===== src/rtl/geom_point_predictor.sv =====
// Prediction stage ahead of the saturating point adder: pairs each residual with a
// zero/previous/linear prediction and learns the reconstructed point back on consume.
module geom_point_predictor #(
    parameter int unsigned W     = 32,
    parameter int unsigned IDX_W = 16
) (
    input  logic             clk,
    input  logic             rst_n,
    input  logic [1:0]       cfg_mode,
    input  logic             in_valid,
    output logic             in_ready,
    input  logic             in_first,
    input  logic [W-1:0]     in_res_x,
    input  logic [W-1:0]     in_res_y,
    input  logic [W-1:0]     in_res_z,
    output logic             out_valid,
    input  logic             out_ready,
    output logic [W-1:0]     out_pred_x,
    output logic [W-1:0]     out_pred_y,
    output logic [W-1:0]     out_pred_z,
    output logic [W-1:0]     out_res_x,
    output logic [W-1:0]     out_res_y,
    output logic [W-1:0]     out_res_z,
    output logic             out_first,
    output logic [IDX_W-1:0] out_idx,
    input  logic [W-1:0]     recon_x,
    input  logic [W-1:0]     recon_y,
    input  logic [W-1:0]     recon_z
);

    localparam int unsigned EW = W + 2;
    localparam logic [1:0] MODE_ZERO = 2'd0;
    localparam logic [1:0] MODE_LIN  = 2'd2;

    logic [2:0][W-1:0] res_in;
    logic [2:0][W-1:0] recon_in;
    logic [2:0][W-1:0] pred_c;

    logic              valid_q, valid_d;
    logic              first_q, first_d;
    logic [1:0]        mode_q, mode_d;
    logic [1:0]        hist_cnt_q, hist_cnt_d;
    logic [IDX_W-1:0]  idx_q, idx_d;
    logic [2:0][W-1:0] res_q, res_d;
    logic [2:0][W-1:0] h1_q, h1_d;
    logic [2:0][W-1:0] h0_q, h0_d;

    logic accept;
    logic consume;

    assign res_in   = {in_res_z, in_res_y, in_res_x};
    assign recon_in = {recon_z, recon_y, recon_x};

    assign in_ready = !valid_q || out_ready;
    assign accept   = in_valid && in_ready;
    assign consume  = valid_q && out_ready;

    // 2*a - b evaluated with two guard bits, clamped to the signed W-bit range.
    function automatic logic [W-1:0] lin_sat(input logic [W-1:0] a, input logic [W-1:0] b);
        logic signed [EW-1:0] t;
        logic [W-1:0]         r;
        t = (EW'(signed'(a)) <<< 1) - EW'(signed'(b));
        if ((&t[EW-1:W-1]) || !(|t[EW-1:W-1])) begin
            r = t[W-1:0];
        end else if (t[EW-1]) begin
            r = {1'b1, {(W-1){1'b0}}};
        end else begin
            r = {1'b0, {(W-1){1'b1}}};
        end
        return r;
    endfunction

    // Prediction depends only on registered state; a fresh frame sees empty history.
    always_comb begin
        pred_c = '0;
        if (valid_q && !first_q && (hist_cnt_q != 2'd0)) begin
            case (mode_q)
                MODE_ZERO: pred_c = '0;
                MODE_LIN: begin
                    if (hist_cnt_q == 2'd2) begin
                        for (int a = 0; a < 3; a++) begin
                            pred_c[a] = lin_sat(h1_q[a], h0_q[a]);
                        end
                    end else begin
                        pred_c = h1_q;
                    end
                end
                default: pred_c = h1_q;
            endcase
        end
    end

    always_comb begin
        valid_d    = valid_q;
        first_d    = first_q;
        mode_d     = mode_q;
        hist_cnt_d = hist_cnt_q;
        idx_d      = idx_q;
        res_d      = res_q;
        h1_d       = h1_q;
        h0_d       = h0_q;

        // History learns from the entry leaving, before any new entry replaces it.
        if (consume) begin
            valid_d = 1'b0;
            idx_d   = idx_q + IDX_W'(1);
            h1_d    = recon_in;
            if (first_q) begin
                h0_d       = '0;
                hist_cnt_d = 2'd1;
            end else begin
                h0_d       = h1_q;
                hist_cnt_d = (hist_cnt_q == 2'd2) ? 2'd2 : hist_cnt_q + 2'd1;
            end
        end

        if (accept) begin
            valid_d = 1'b1;
            first_d = in_first;
            mode_d  = cfg_mode;
            res_d   = res_in;
            if (in_first) begin
                idx_d = '0;
            end
        end
    end

    always_ff @(posedge clk or negedge rst_n) begin
        if (!rst_n) begin
            valid_q    <= 1'b0;
            first_q    <= 1'b0;
            mode_q     <= 2'd0;
            hist_cnt_q <= 2'd0;
            idx_q      <= '0;
            res_q      <= '0;
            h1_q       <= '0;
            h0_q       <= '0;
        end else begin
            valid_q    <= valid_d;
            first_q    <= first_d;
            mode_q     <= mode_d;
            hist_cnt_q <= hist_cnt_d;
            idx_q      <= idx_d;
            res_q      <= res_d;
            h1_q       <= h1_d;
            h0_q       <= h0_d;
        end
    end

    assign out_valid  = valid_q;
    assign out_first  = first_q;
    assign out_idx    = idx_q;
    assign out_res_x  = res_q[0];
    assign out_res_y  = res_q[1];
    assign out_res_z  = res_q[2];
    assign out_pred_x = pred_c[0];
    assign out_pred_y = pred_c[1];
    assign out_pred_z = pred_c[2];

endmodule


===== config.mk =====
export PLATFORM = ihp-sg13g2
export DESIGN_NAME = geom_point_predictor
export DESIGN_NICKNAME = d
export VERILOG_FILES = /design/src/rtl/geom_point_predictor.sv
export SDC_FILE = /design/constraint.sdc
export NUM_CORES = 1
export LEC_CHECK = 0
export ABC_CLOCK_PERIOD_IN_PS = 3280
export BUFFER_PORTS_ARGS = -buffer_cell sg13g2_buf_2
export CELL_PAD_IN_SITES_DETAIL_PLACEMENT = 1
export CELL_PAD_IN_SITES_GLOBAL_PLACEMENT = 1
export CORE_ASPECT_RATIO = 0.7
export CORE_MARGIN = 22
export CORE_UTILIZATION = 38
export DETAILED_ROUTE_END_ITERATION = 6
export GPL_TIMING_DRIVEN = 1
export PLACE_DENSITY = 0.71
export SYNTH_ARGS = -nofsm -noshare
export SYNTH_HDL_FRONTEND = slang
export SYNTH_SLANG_ARGS = --single-unit

===== constraint.sdc =====
create_clock -name clk -period 3.28 [get_ports clk]
set_input_delay 0.656 -clock clk [delete_from_list [all_inputs] [get_ports clk]]
set_output_delay 0.656 -clock clk [all_outputs]
set_load 0.005 [all_outputs]

==> results of run 1 <==
[layer usage]
layer,wire length [µm],share of wire
Metal2,62100,0.56
Metal4,3710,0.033
Metal5,35,0.00031
Metal3,45400,0.41
[stage by stage]
stage          utilization  power, mW  instances
2_1_floorplan            -       8.85       2510
3_5_place_dp         0.410       10.1       2861
6_report             0.463       14.3       3095
3_3_place_gp         0.410       9.91       2861
4_1_cts              0.447       13.8       3037
5_1_grt              0.463       14.9       3095
[registers in the layout (all words and copies together) (netlist names)]
name and cells:
h0_q 96, h1_q 96, out_res_x 32, out_res_y 32
out_res_z 32, out_idx 16, hist_cnt_q 2, mode_q 2
out_first 1, out_valid 1
[synth_stat cells, drive strengths merged (24+ instances only)]
cell and n:
mux2 156, nor2 213, nor2b 64, dfrbpq 310, nand2b 130, a21oi 172
nor3 58, nand3 32, o21ai 325, buf 308, nand2 228, xor2 58
a221oi 47, a21o 61, and2 24, xnor2 95, nand3b 44, inv 107
[layout make-up]
type,count,share of cell area
Clock buffer,49,0.0493
Clock inverter,1,0.000161
Inverter,107,0.0130
Multi-Input combinational cell,1785,0.425
Sequential cell,310,0.338
Timing Repair Buffer,843,0.174
[cell families after synthesis]
group	Yosys count
buf+inv	415
xor+xnor	153
mux	156
compound gates	625
simple gates	851
flops	310
[how the worst max path moves through the flow]
stage | from | endpoint | slack (ns) | depth (start not counted)
6_report | h1_q[64] | out_pred_z[11] | -0.23 | 19
5_1_grt | h1_q[64] | out_pred_z[11] | -0.44 | 19
4_1_cts | h1_q[2] | out_pred_x[30] | -0.11 | 16
3_5_place_dp | h1_q[64] | out_pred_z[4] | -0.12 | 16
3_3_place_gp | h1_q[64] | out_pred_z[4] | -0.03 | 16
2_1_floorplan | h0_q[1] | out_pred_x[27] | 0.36 | 21
[worst min-delay path: cells and delay by family (launching register included)]
family | cells | cell delay [ns]
AO/OA/AOI/OAI | 1 | 0.04
AND/OR/NAND/NOR | 1 | 0.04
flip-flops | 1 | 0.19
[what timing repair did]
action,4_1_cts,5_1_grt
setup endpoints to repair,92,93
pin swaps,81,167
gates resized for setup,110,157
setup buffers,126,79
[power by group]
| group | switching [mW] | internal, mW | total, mW |
|---|---|---|---|
| Sequential | 0.423 | 5.82 | 6.24 |
| Combinational | 2.55 | 2.15 | 4.70 |
| Clock | 1.21 | 2.18 | 3.39 |
==> impl_results.md, run 1 <==
* Outcome: finished with violations
* Failing checks: negative setup slack
* Clock tree buffer depth at 3
* Ant. Diodes at 0
* Fin. max-slew vios at 0
* Avg Inst Size Synth at approximately 15 µm²
* CP Data Arrival Time at between 2 and 3 ns
* Simple-gate share of the synthesized area at 0.197
* Share of cells above drive strength 1 at 0.228
* Reg2reg setup slack at 0.90 ns
* Post-synth cell types at 38
* Crit Path Max Fanout at 5
* Setup Crit Path Kind: reg -> out
* Main combinational cell family by area after synthesis: simple AND/OR/NAND/NOR gates
* Mapped Nets at around 2700
* HPWL after detailed placement at 87.6 mm
* Setup Viol. Count Final at between 50 and 60
* Post-synthesis xor/xnor area fraction at 0.0598
* PD cells at 318 nW/µm²
* Pre-Repair DR Iteration Count at 5
* Post-Place Setup Slack at -0.119 ns
* Class of the worst hold path: reg -> reg
* Multi-input logic area at around 19000 µm²
* Clk_skew at 0.00998 ns
* Fmax achieved at between 200 and 300 MHz
* Vias at 20000
* Root buffer cell: buf_16
* Synth top area share at 0.409
* Die footprint at 128000 µm²
* Ys flop type: dfrbpq_1
* Top cells by area in the synthesized netlist: dfrbpq_1, o21ai_1, mux2_1
* Register bit total from synthesis at 310
* Hold EP: h0_q[52]
* First-pass GRT wire length at roughly 160 mm
* Chip Height at between 300 and 400 µm
* Crit-path max cell delay at between 0.2 and 0.25 ns
* Cells after Synth at 2510
* Hold violation count in the final report at 0
* Critical R2R Launch: out_valid
* Type of origin of the critical path: flop
* Rows at 69
* Num Clock Sinks at 310
* GR Util Metal4 at 0.00234
* Gpl congestion at 0.520
* CTS tree: done
* Slew of the pin with the lowest slew margin at about 0.57 ns
* Total CTS buffers at 48
* CP cell instances: nand2b_2 -> a221oi_1 -> buf_2 -> nor3_2 -> a221oi_1 -> buf_2 -> nor3_2 -> or2_1 -> a221oi_1 -> nand3b_1 -> a221oi_1 -> nor2b_2 -> nand2_2 -> buf_1 -> o21ai_1 -> buf_4 -> buf_2 -> nor3_2 -> buf_2
* Worst rel slew slack at 0.772
* Top delay family on crit path: simple AND/OR/NAND/NOR gates
* Post-Syn Area at between 30000 and 40000 µm²
* Routed WL at roughly 110 mm
* Area leader, netlist: dfrbpq_1
* Max VDD drop at just over 5000 µV
* Mux cell area share after synthesis at 0.0762
* Reg-to-Reg End: out_idx[15]
* NumNets Final at about 3300
* Setup repair after global routing missed its margin: true
* Hold path depth at 2
* WHS at 0.299 ns
* Initial antenna violation count at 0
* CP Data Required Time at about 2.6 ns
* Critical path's slowest cell: a221oi_1
* Pleak at 3270 nW
* Post-Place Cell Area at 40000 µm²
* Most common cell after layout, fill and taps aside: buf_2
* Core Region at between 90000 and 100000 µm²
* Final Cell Area at roughly 45000 µm²
* Routed len/inst at around 36 µm
* Initial Utilization at 0.381
* Most frequent cells in the layout: buf_2, buf_1, o21ai_1, dfrbpq_1, nand2_1
* DRC at 0
* Grt Metal3 use at 0.163
* Final ANT Viol Nets at 0
* # IOs at between 400 and 500
* Crit share post-route at 1.07
* Yosys Warn Count at 1
* Clock Pin Slew Worst Setup and Hold Paths at around 0.030 ns
* Hold buffer count at cts at 0
* All-Layer GR Usage at 0.108
* DIE WIDTH at 418 µm
* Worst R2R Path Depth at 12
* 1st-iter DRT viols at around 1100
* Grt Metal2 use at 0.277
* Number of global-route vias before repair at just over 20000
* Crit end category: output pin
* Clock latency on the worst-skew pair at 0.28 ns
* GRT overflow at 0
* Register area share after synthesis at 0.409
* Compound-cell area share of the yosys netlist at 0.168
* Max-cap violations at 0
* GR peak layer: Metal2
* CP bufs+invs at 6
* Seq. cell area at approximately 15000 µm²
* I/O Buffers at slightly above 400
* Final setup TNS at -5.86 ns
* Fin worst setup slack at -0.232 ns
* H-tree Lvls at 3
* Well Taps at 0
* Area growth syn-to-layout at 21.3%
* Max-fanout violation count at 0
* Filler Cell Count at approximately 6800
* Post-layout min period at 3.51 ns
* Via/cell ratio at 6.45
* Largest net degree at the start of global routing at 9
* Worst hold path startpoint: h0_q[52]
No activity file was read; power rests on OpenSTA's default activity.
==> inputs of run 2 (changes only) <==
--- a/config.mk
+++ b/config.mk
@@ -15,6 +15,7 @@
 export DETAILED_ROUTE_END_ITERATION = 6
 export GPL_TIMING_DRIVEN = 1
 export PLACE_DENSITY = 0.71
+export REMOVE_ABC_BUFFERS = 1
 export SYNTH_ARGS = -nofsm -noshare
 export SYNTH_HDL_FRONTEND = slang
 export SYNTH_SLANG_ARGS = --single-unit
==> impl_results.md, run 2 (synthesis gave the netlist of run 1 again) <==
* Initial antenna violation count at 0 (unchanged)
* Clock tree buffer depth at 3 (unchanged)
* Core Region at 97400 µm² (unchanged)
* Largest net degree at the start of global routing at 9 (unchanged)
* DRC at 0 (unchanged)
* Worst rel slew slack at 0.805 (was 0.772)
* Most frequent cells in the layout: buf_2, buf_1, o21ai_1, dfrbpq_1, nand2_1 (unchanged)
* Routed WL at 111 mm (about the same)
* Outcome: finished with violations (unchanged)
* Crit Path Max Fanout at 8 (was 5)
* Internal at 10.2 mW (was 10.1 mW)
* Fmax achieved at 287 MHz (was 285 MHz)
* Largest regs: h0_q x96, h1_q x96 (unchanged)
* Pre-Repair DR Iteration Count at 6 (was 5)
* Vias at 19600 (was 20000)
* Post-layout min period at 3.49 ns (was 3.51 ns)
* Root buffer cell: buf_16 (unchanged)
* # IOs at 410 (unchanged)
* Routed len/inst at 35.9 µm (was 36.0 µm)
* Hold violation count in the final report at 0 (unchanged)
* I/O Buffers at 409 (unchanged)
* Final ANT Viol Nets at 0 (unchanged)
* Type of origin of the critical path: flop (unchanged)
* Pleak at 3260 nW (was 3270 nW)
* Share of cells above drive strength 1 at 0.245 (was 0.228)
* H-tree Lvls at 3 (unchanged)
* Fin. max-slew vios at 0 (unchanged)
* Sw Ratio at 0.291 (was 0.292)
* Post-Place Setup Slack at -0.0581 ns (was -0.119 ns)
* Via/cell ratio at 6.37 (was 6.45)
* Most common cell after layout, fill and taps aside: buf_2 (unchanged)
* Comb power frac at 0.335 (was 0.328)
* Initial Utilization at 0.381 (unchanged)
* First-pass GRT wire length at 160 mm (about the same)
* Net Sw Power at 4.21 mW (was 4.19 mW)
* DIE WIDTH at 418 µm (unchanged)
* Ant. Diodes at 0 (unchanged)
* Slew of the pin with the lowest slew margin at 0.488 ns (was 0.571 ns)
* Crit end category: output pin (unchanged)
* PD cells at 318 nW/µm² (about the same)
* DP Cell Count at 2887 (was 2861)
* Clk_skew at 0.0106 ns (was 0.00998 ns)
* Failing checks: negative setup slack (unchanged)
* Final Non-Filler Cells at 3084 (was 3095)
* Fin worst setup slack at -0.206 ns (was -0.232 ns)
* CP Data Arrival Time at 2.83 ns (was 2.86 ns)
* Setup Crit Path Kind: reg -> out (unchanged)
* Number of global-route vias before repair at 20500 (was 20600)
* Class of the worst hold path: reg -> reg (unchanged)
* Rows at 69 (unchanged)
* HPWL after detailed placement at 87.7 mm (was 87.6 mm)
* GRT overflow at 0 (unchanged)
* Area growth syn-to-layout at 22.3% (was 21.3%)
* NumNets Final at 3283 (was 3294)
* Max VDD drop at 6130 µV (was 5160 µV)
* Max-cap violations at 0 (unchanged)
* Chip Height at 306 µm (unchanged)
* Total CTS buffers at 48 (unchanged)
* 1st-iter DRT viols at 1119 (was 1149)
* CTS tree: done (unchanged)
* Hold buffer count at cts at 0 (unchanged)
* Num Clock Sinks at 310 (unchanged)
* Crit share post-route at 1.06 (was 1.07)
* All-Layer GR Usage at 0.108 (about the same)
* CP Data Required Time at 2.62 ns (about the same)
* Flop pwr share at 0.430 (was 0.435)
* Max-fanout violation count at 0 (unchanged)
* Clock latency on the worst-skew pair at 0.28 ns (about the same)
* Gpl congestion at 0.581 (was 0.520)
* Clock share of power at 0.234 (was 0.237)
* Well Taps at 0 (unchanged)
* Setup Viol. Count Final at 52 (was 54)
* Clock Pin Slew Worst Setup and Hold Paths at 0.03 ns (about the same)
* Setup repair after global routing missed its margin: true (unchanged)
* Die footprint at 128000 µm² (unchanged)
run 2: cell types whose count changed in the layout (fill, tap and decap cells not counted), moves of 3 or more:
cell and change:
buf_1 -27, a21oi_1 -13, a21oi_2 +13, nor2_1 -13
nor2_2 +13, buf_8 +9, buf_4 +4, nor3_1 -4
nor3_2 +4, buf_16 +3
run 2: timing repair:
action,in CTS,in global routing
setup buffers,92,78
endpoints found under the setup margin,86,95
pin swaps,103,197
gates resized for setup,120,196
run 2: layer usage:
metal | share of wire | vias up | routed length (µm) | GRT usage
Metal1 | - | 9783 | - | -
Metal2 | 0.52 | 9453 | 58000 | 0.258
Metal3 | 0.45 | 399 | 49800 | 0.181
Metal4 | 0.027 | 9 | 2970 | 0.00188
Metal5 | 0.00056 | - | 62 | 0
run 2: layout make-up:
| type | count | area [µm²] |
|---|---|---|
| fill | 6743 | 52000 |
| multi-input combinational | 1785 | 19300 |
| sequential | 310 | 15200 |
| timing repair buffer | 832 | 8060 |
| clock buffer | 49 | 2220 |
| inverter | 107 | 590 |
| clock inverter | 1 | 7.26 |
run 2: final timing paths:
kind | from | endpoint | slack, ns | cells past startpoint
min | h0_q[9] | h0_q[9] | 0.30 | 2
max | h1_q[17] | out_pred_x[7] | -0.21 | 19
min reg2reg | h0_q[9] | h0_q[9] | 0.30 | 2
max reg2reg | out_valid | out_idx[15] | 0.95 | 12
min in group asynchronous | rst_n | h0_q[43] | 0.69 | 1
max in group asynchronous | rst_n | h0_q[88] | 1.68 | 5
run 2: worst max-delay path: stages, from the launching register on:
cell      delay (ns)
dfrbpq_1        0.19
xnor2_1         0.18
nand4_1         0.20
nor4_2          0.24
nand2_1         0.09
a221oi_1        0.13
buf_2           0.15
o21ai_1         0.09
a21o_2          0.16
a22oi_1         0.14
a21oi_2         0.08
buf_8           0.10
xnor2_1         0.14
buf_2           0.14
buf_8           0.10
buf_1           0.08
nor3_2          0.08
nor2_1          0.06
a21oi_1         0.09
buf_2           0.11
run 2: power by group through the flow:
stage	Sequential (mW)	Clock, mW	Combinational, mW
after floorplan	6.15	0	2.41
after global placement	6.21	0	3.77
after detailed placement	6.24	0	3.88
after CTS	6.21	3.41	4.23
after global routing	6.28	3.55	5.24
final	6.22	3.39	4.85
run 2: stage by stage:
stage / TNS (ns) / power [mW] / hold WS [ns] / utilization / instance area [µm²]
2_1_floorplan: -47.86 / 8.57 / 0.268 / - / 34400
3_3_place_gp: 0 / 9.97 / 0.280 / 0.413 / 40200
3_5_place_dp: -0.0599 / 10.1 / 0.291 / 0.413 / 40200
4_1_cts: -3.63 / 13.9 / 0.300 / 0.449 / 43800
5_1_grt: -25.50 / 15.1 / 0.311 / 0.466 / 45400
6_report: -4.96 / 14.5 / 0.297 / 0.466 / 45400
==> inputs of run 3 (changes only) <==
--- a/config.mk
+++ b/config.mk
@@ -5,17 +5,18 @@
 export SDC_FILE = /design/constraint.sdc
 export NUM_CORES = 1
 export LEC_CHECK = 0
-export ABC_CLOCK_PERIOD_IN_PS = 3280
+export ABC_CLOCK_PERIOD_IN_PS = 3500
 export BUFFER_PORTS_ARGS = -buffer_cell sg13g2_buf_2
 export CELL_PAD_IN_SITES_DETAIL_PLACEMENT = 1
 export CELL_PAD_IN_SITES_GLOBAL_PLACEMENT = 1
-export CORE_ASPECT_RATIO = 0.7
+export CORE_ASPECT_RATIO = 0.8
 export CORE_MARGIN = 22
 export CORE_UTILIZATION = 38
 export DETAILED_ROUTE_END_ITERATION = 6
 export GPL_TIMING_DRIVEN = 1
 export PLACE_DENSITY = 0.71
 export REMOVE_ABC_BUFFERS = 1
+export SKIP_CTS_REPAIR_TIMING = 1
 export SYNTH_ARGS = -nofsm -noshare
 export SYNTH_HDL_FRONTEND = slang
 export SYNTH_SLANG_ARGS = --single-unit
==> constraint.sdc (replaced) <==
create_clock -name clk -period 3.5 [get_ports clk]
set_input_delay 0.7 -clock clk [delete_from_list [all_inputs] [get_ports clk]]
set_output_delay 0.7 -clock clk [all_outputs]
set_load 0.005 [all_outputs]
==> impl_results.md, run 3 (synthesis gave the netlist of run 1 again) <==
* Outcome: finished with violations (unchanged)
* Failing checks: negative setup slack (unchanged)
* Crit Path Max Fanout at 5 (was 8)
* Well Taps at 0 (unchanged)
* CP Data Arrival Time at 2.82 ns (was 2.83 ns)
* Area growth syn-to-layout at 17.1% (was 22.3%)
* Largest net degree at the start of global routing at 9 (unchanged)
* DP Cell Count at 2856 (was 2887)
* Seq. cell area at 15200 µm² (about the same)
* Setup repair after global routing missed its margin: true (unchanged)
* Pleak at 3280 nW (was 3260 nW)
* Vias at 19300 (was 19600)
* CP dominant cell by count: buf_2 (unchanged)
* Final Cell Area at 43500 µm² (was 45400 µm²)
* Setup Crit Path Kind: reg -> out (unchanged)
* Crit share post-route at 1.01
* First-pass GRT wire length at 152 mm (was 160 mm)
* Initial Utilization at 0.386 (was 0.381)
* Final ANT Viol Nets at 0 (unchanged)
* Post-layout min period at approximately 3.5 ns
* CP Data Required Time at 2.80 ns (was 2.62 ns)
* Routed WL at 105 mm (was 111 mm)
* Initial antenna violation count at 0 (unchanged)
* Largest regs: h0_q x96, h1_q x96 (unchanged)
* Clock tree buffer depth at 3 (unchanged)
* Total CTS buffers at 48 (unchanged)
* 1st-iter DRT viols at 1186 (was 1119)
* # IOs at 410 (unchanged)
* Chip Height at 324 µm (was 306 µm)
* Setup Viol. Count Final at 2 (was 52)
* Pre-Repair DR Iteration Count at 5 (was 6)
* Root buffer cell: buf_16 (unchanged)
* Number of global-route vias before repair at 19700 (was 20500)
* PD cells at 296 nW/µm² (was 318 nW/µm²)
* Most frequent cells in the layout: buf_2, o21ai_1, buf_1, dfrbpq_1, nand2_1 (was buf_2, buf_1, o21ai_1, dfrbpq_1, nand2_1)
* Max VDD drop at 5250 µV (was 6130 µV)
* Max-cap violations at 0 (unchanged)
* Routed len/inst at 35.1 µm (was 35.9 µm)
* Class of the worst hold path: reg -> reg (unchanged)
* DRC at 0 (unchanged)
* Crit-path max cell delay at 0.23 ns (was 0.24 ns)
* Ant. Diodes at 0 (unchanged)
* Fin. max-slew vios at 0 (unchanged)
* Hold violation count in the final report at 0 (unchanged)
* Fin util at 0.451 (was 0.466)
* I/O Buffers at 409 (unchanged)
* Max-fanout violation count at 0 (unchanged)
* Clk_skew at 0.00812 ns (was 0.0106 ns)
* Clock latency on the worst-skew pair at 0.28 ns (about the same)
* Via/cell ratio at 6.44 (was 6.37)
* Die footprint at 127000 µm² (was 128000 µm²)
* Rows at 73 (was 69)
* Final setup TNS at -0.0254 ns (was -4.96 ns)
* Clock Pin Slew Worst Setup and Hold Paths at 0.03 ns (about the same)
* Multi-input logic area at 18900 µm² (was 19300 µm²)
* Critical path's slowest cell: and2_2 (was nor4_2)
* Crit end category: output pin (unchanged)
* Post-Place Setup Slack at 0.0891 ns (was -0.0581 ns)
* CP cell instances: nand2b_1 -> nand3b_1 -> a21o_2 -> a221oi_1 -> nor3_2 -> a221oi_1 -> buf_2 -> o21ai_1 -> a21o_2 -> a22oi_1 -> a21oi_2 -> o21ai_1 -> and2_2 -> buf_1 -> buf_2 -> a21oi_2 -> a21oi_1 -> buf_2 (was xnor2_1 -> nand4_1 -> nor4_2 -> nand2_1 -> a221oi_1 -> buf_2 -> o21ai_1 -> a21o_2 -> a22oi_1 -> a21oi_2 -> buf_8 -> xnor2_1 -> buf_2 -> buf_8 -> buf_1 -> nor3_2 -> nor2_1 -> a21oi_1 -> buf_2)
* H-tree Lvls at 3 (unchanged)
* All-Layer GR Usage at 0.103 (was 0.108)
* Filler Cell Count at 6765 (was 6743)
* Post-Place Cell Area at 39900 µm² (was 40200 µm²)
* Type of origin of the critical path: flop (unchanged)
* Gpl congestion at 0.571 (was 0.581)
* Fmax achieved at 284 MHz
* Share of cells above drive strength 1 at 0.207 (was 0.245)
* NumNets Final at 3200 (was 3283)
* DIE WIDTH at 393 µm (was 418 µm)
* Fin worst setup slack at -0.0187 ns (was -0.206 ns)
* HPWL after detailed placement at 84.8 mm (was 87.7 mm)
* GRT overflow at 0 (unchanged)
* Worst rel slew slack at 0.787 (was 0.805)
* CTS tree: done (unchanged)
* Final Non-Filler Cells at 3001 (was 3084)
* Core Region at 96300 µm² (was 97400 µm²)
* Most common cell after layout, fill and taps aside: buf_2 (unchanged)
* Num Clock Sinks at 310 (unchanged)
* Slew of the pin with the lowest slew margin at 0.535 ns (was 0.488 ns)
run 3: changes by cell type in the layout (fill, tap and decap cells not counted), sizes merged:
cell,change
buf,-83
run 3: area by class of cell:
class                   instances  area share
clock buffers                  49      0.0511
clock inverters                 1    0.000167
inverters                     107      0.0135
multi-input cells            1785       0.436
flip-flops and latches        310       0.350
repair buffers                749       0.149
run 3: critical path: cells and delay by family, from the launching register on:
| kind | cells | cell delay [ns] |
|---|---|---|
| simple gates | 4 | 0.52 |
| flops | 1 | 0.21 |
| compound gates | 10 | 1.36 |
| buf+inv | 4 | 0.44 |
run 3: metrics by stage:
stage / hold WS [ns] / power, mW
floorplan: 0.268 / 8.03
global placement: 0.283 / 9.26
detailed placement: 0.296 / 9.39
CTS: 0.304 / 12.6
global route: 0.319 / 13.5
finish: 0.300 / 12.9
run 3: power by group:
group	switching (mW)	total, mW	internal (mW)
clock network	1.13	3.17	2.04
logic	2.18	3.85	1.67
registers	0.402	5.85	5.45
run 3: per-layer routing:
layer | vias to the layer above | wire (µm) | GRT usage
Metal5 | - | 1 | 0
Metal4 | 2 | 2660 | 0.000401
Metal3 | 386 | 42900 | 0.154
Metal2 | 9324 | 59800 | 0.271
Metal1 | 9622 | - | -
run 3: path summary, 6_finish.rpt:
| kind | from | to | slack, ns | cells after the start |
|---|---|---|---|---|
| min | h0_q[52] | h0_q[52] | 0.30 | 2 |
| min reg2reg | h0_q[52] | h0_q[52] | 0.30 | 2 |
| min in group asynchronous | rst_n | h1_q[78] | 0.71 | 1 |
| max in group asynchronous | rst_n | out_res_x[3] | 1.77 | 6 |
| max reg2reg | out_valid | h1_q[50] | 1.38 | 10 |
| max | h1_q[2] | out_pred_x[20] | -0.02 | 18 |
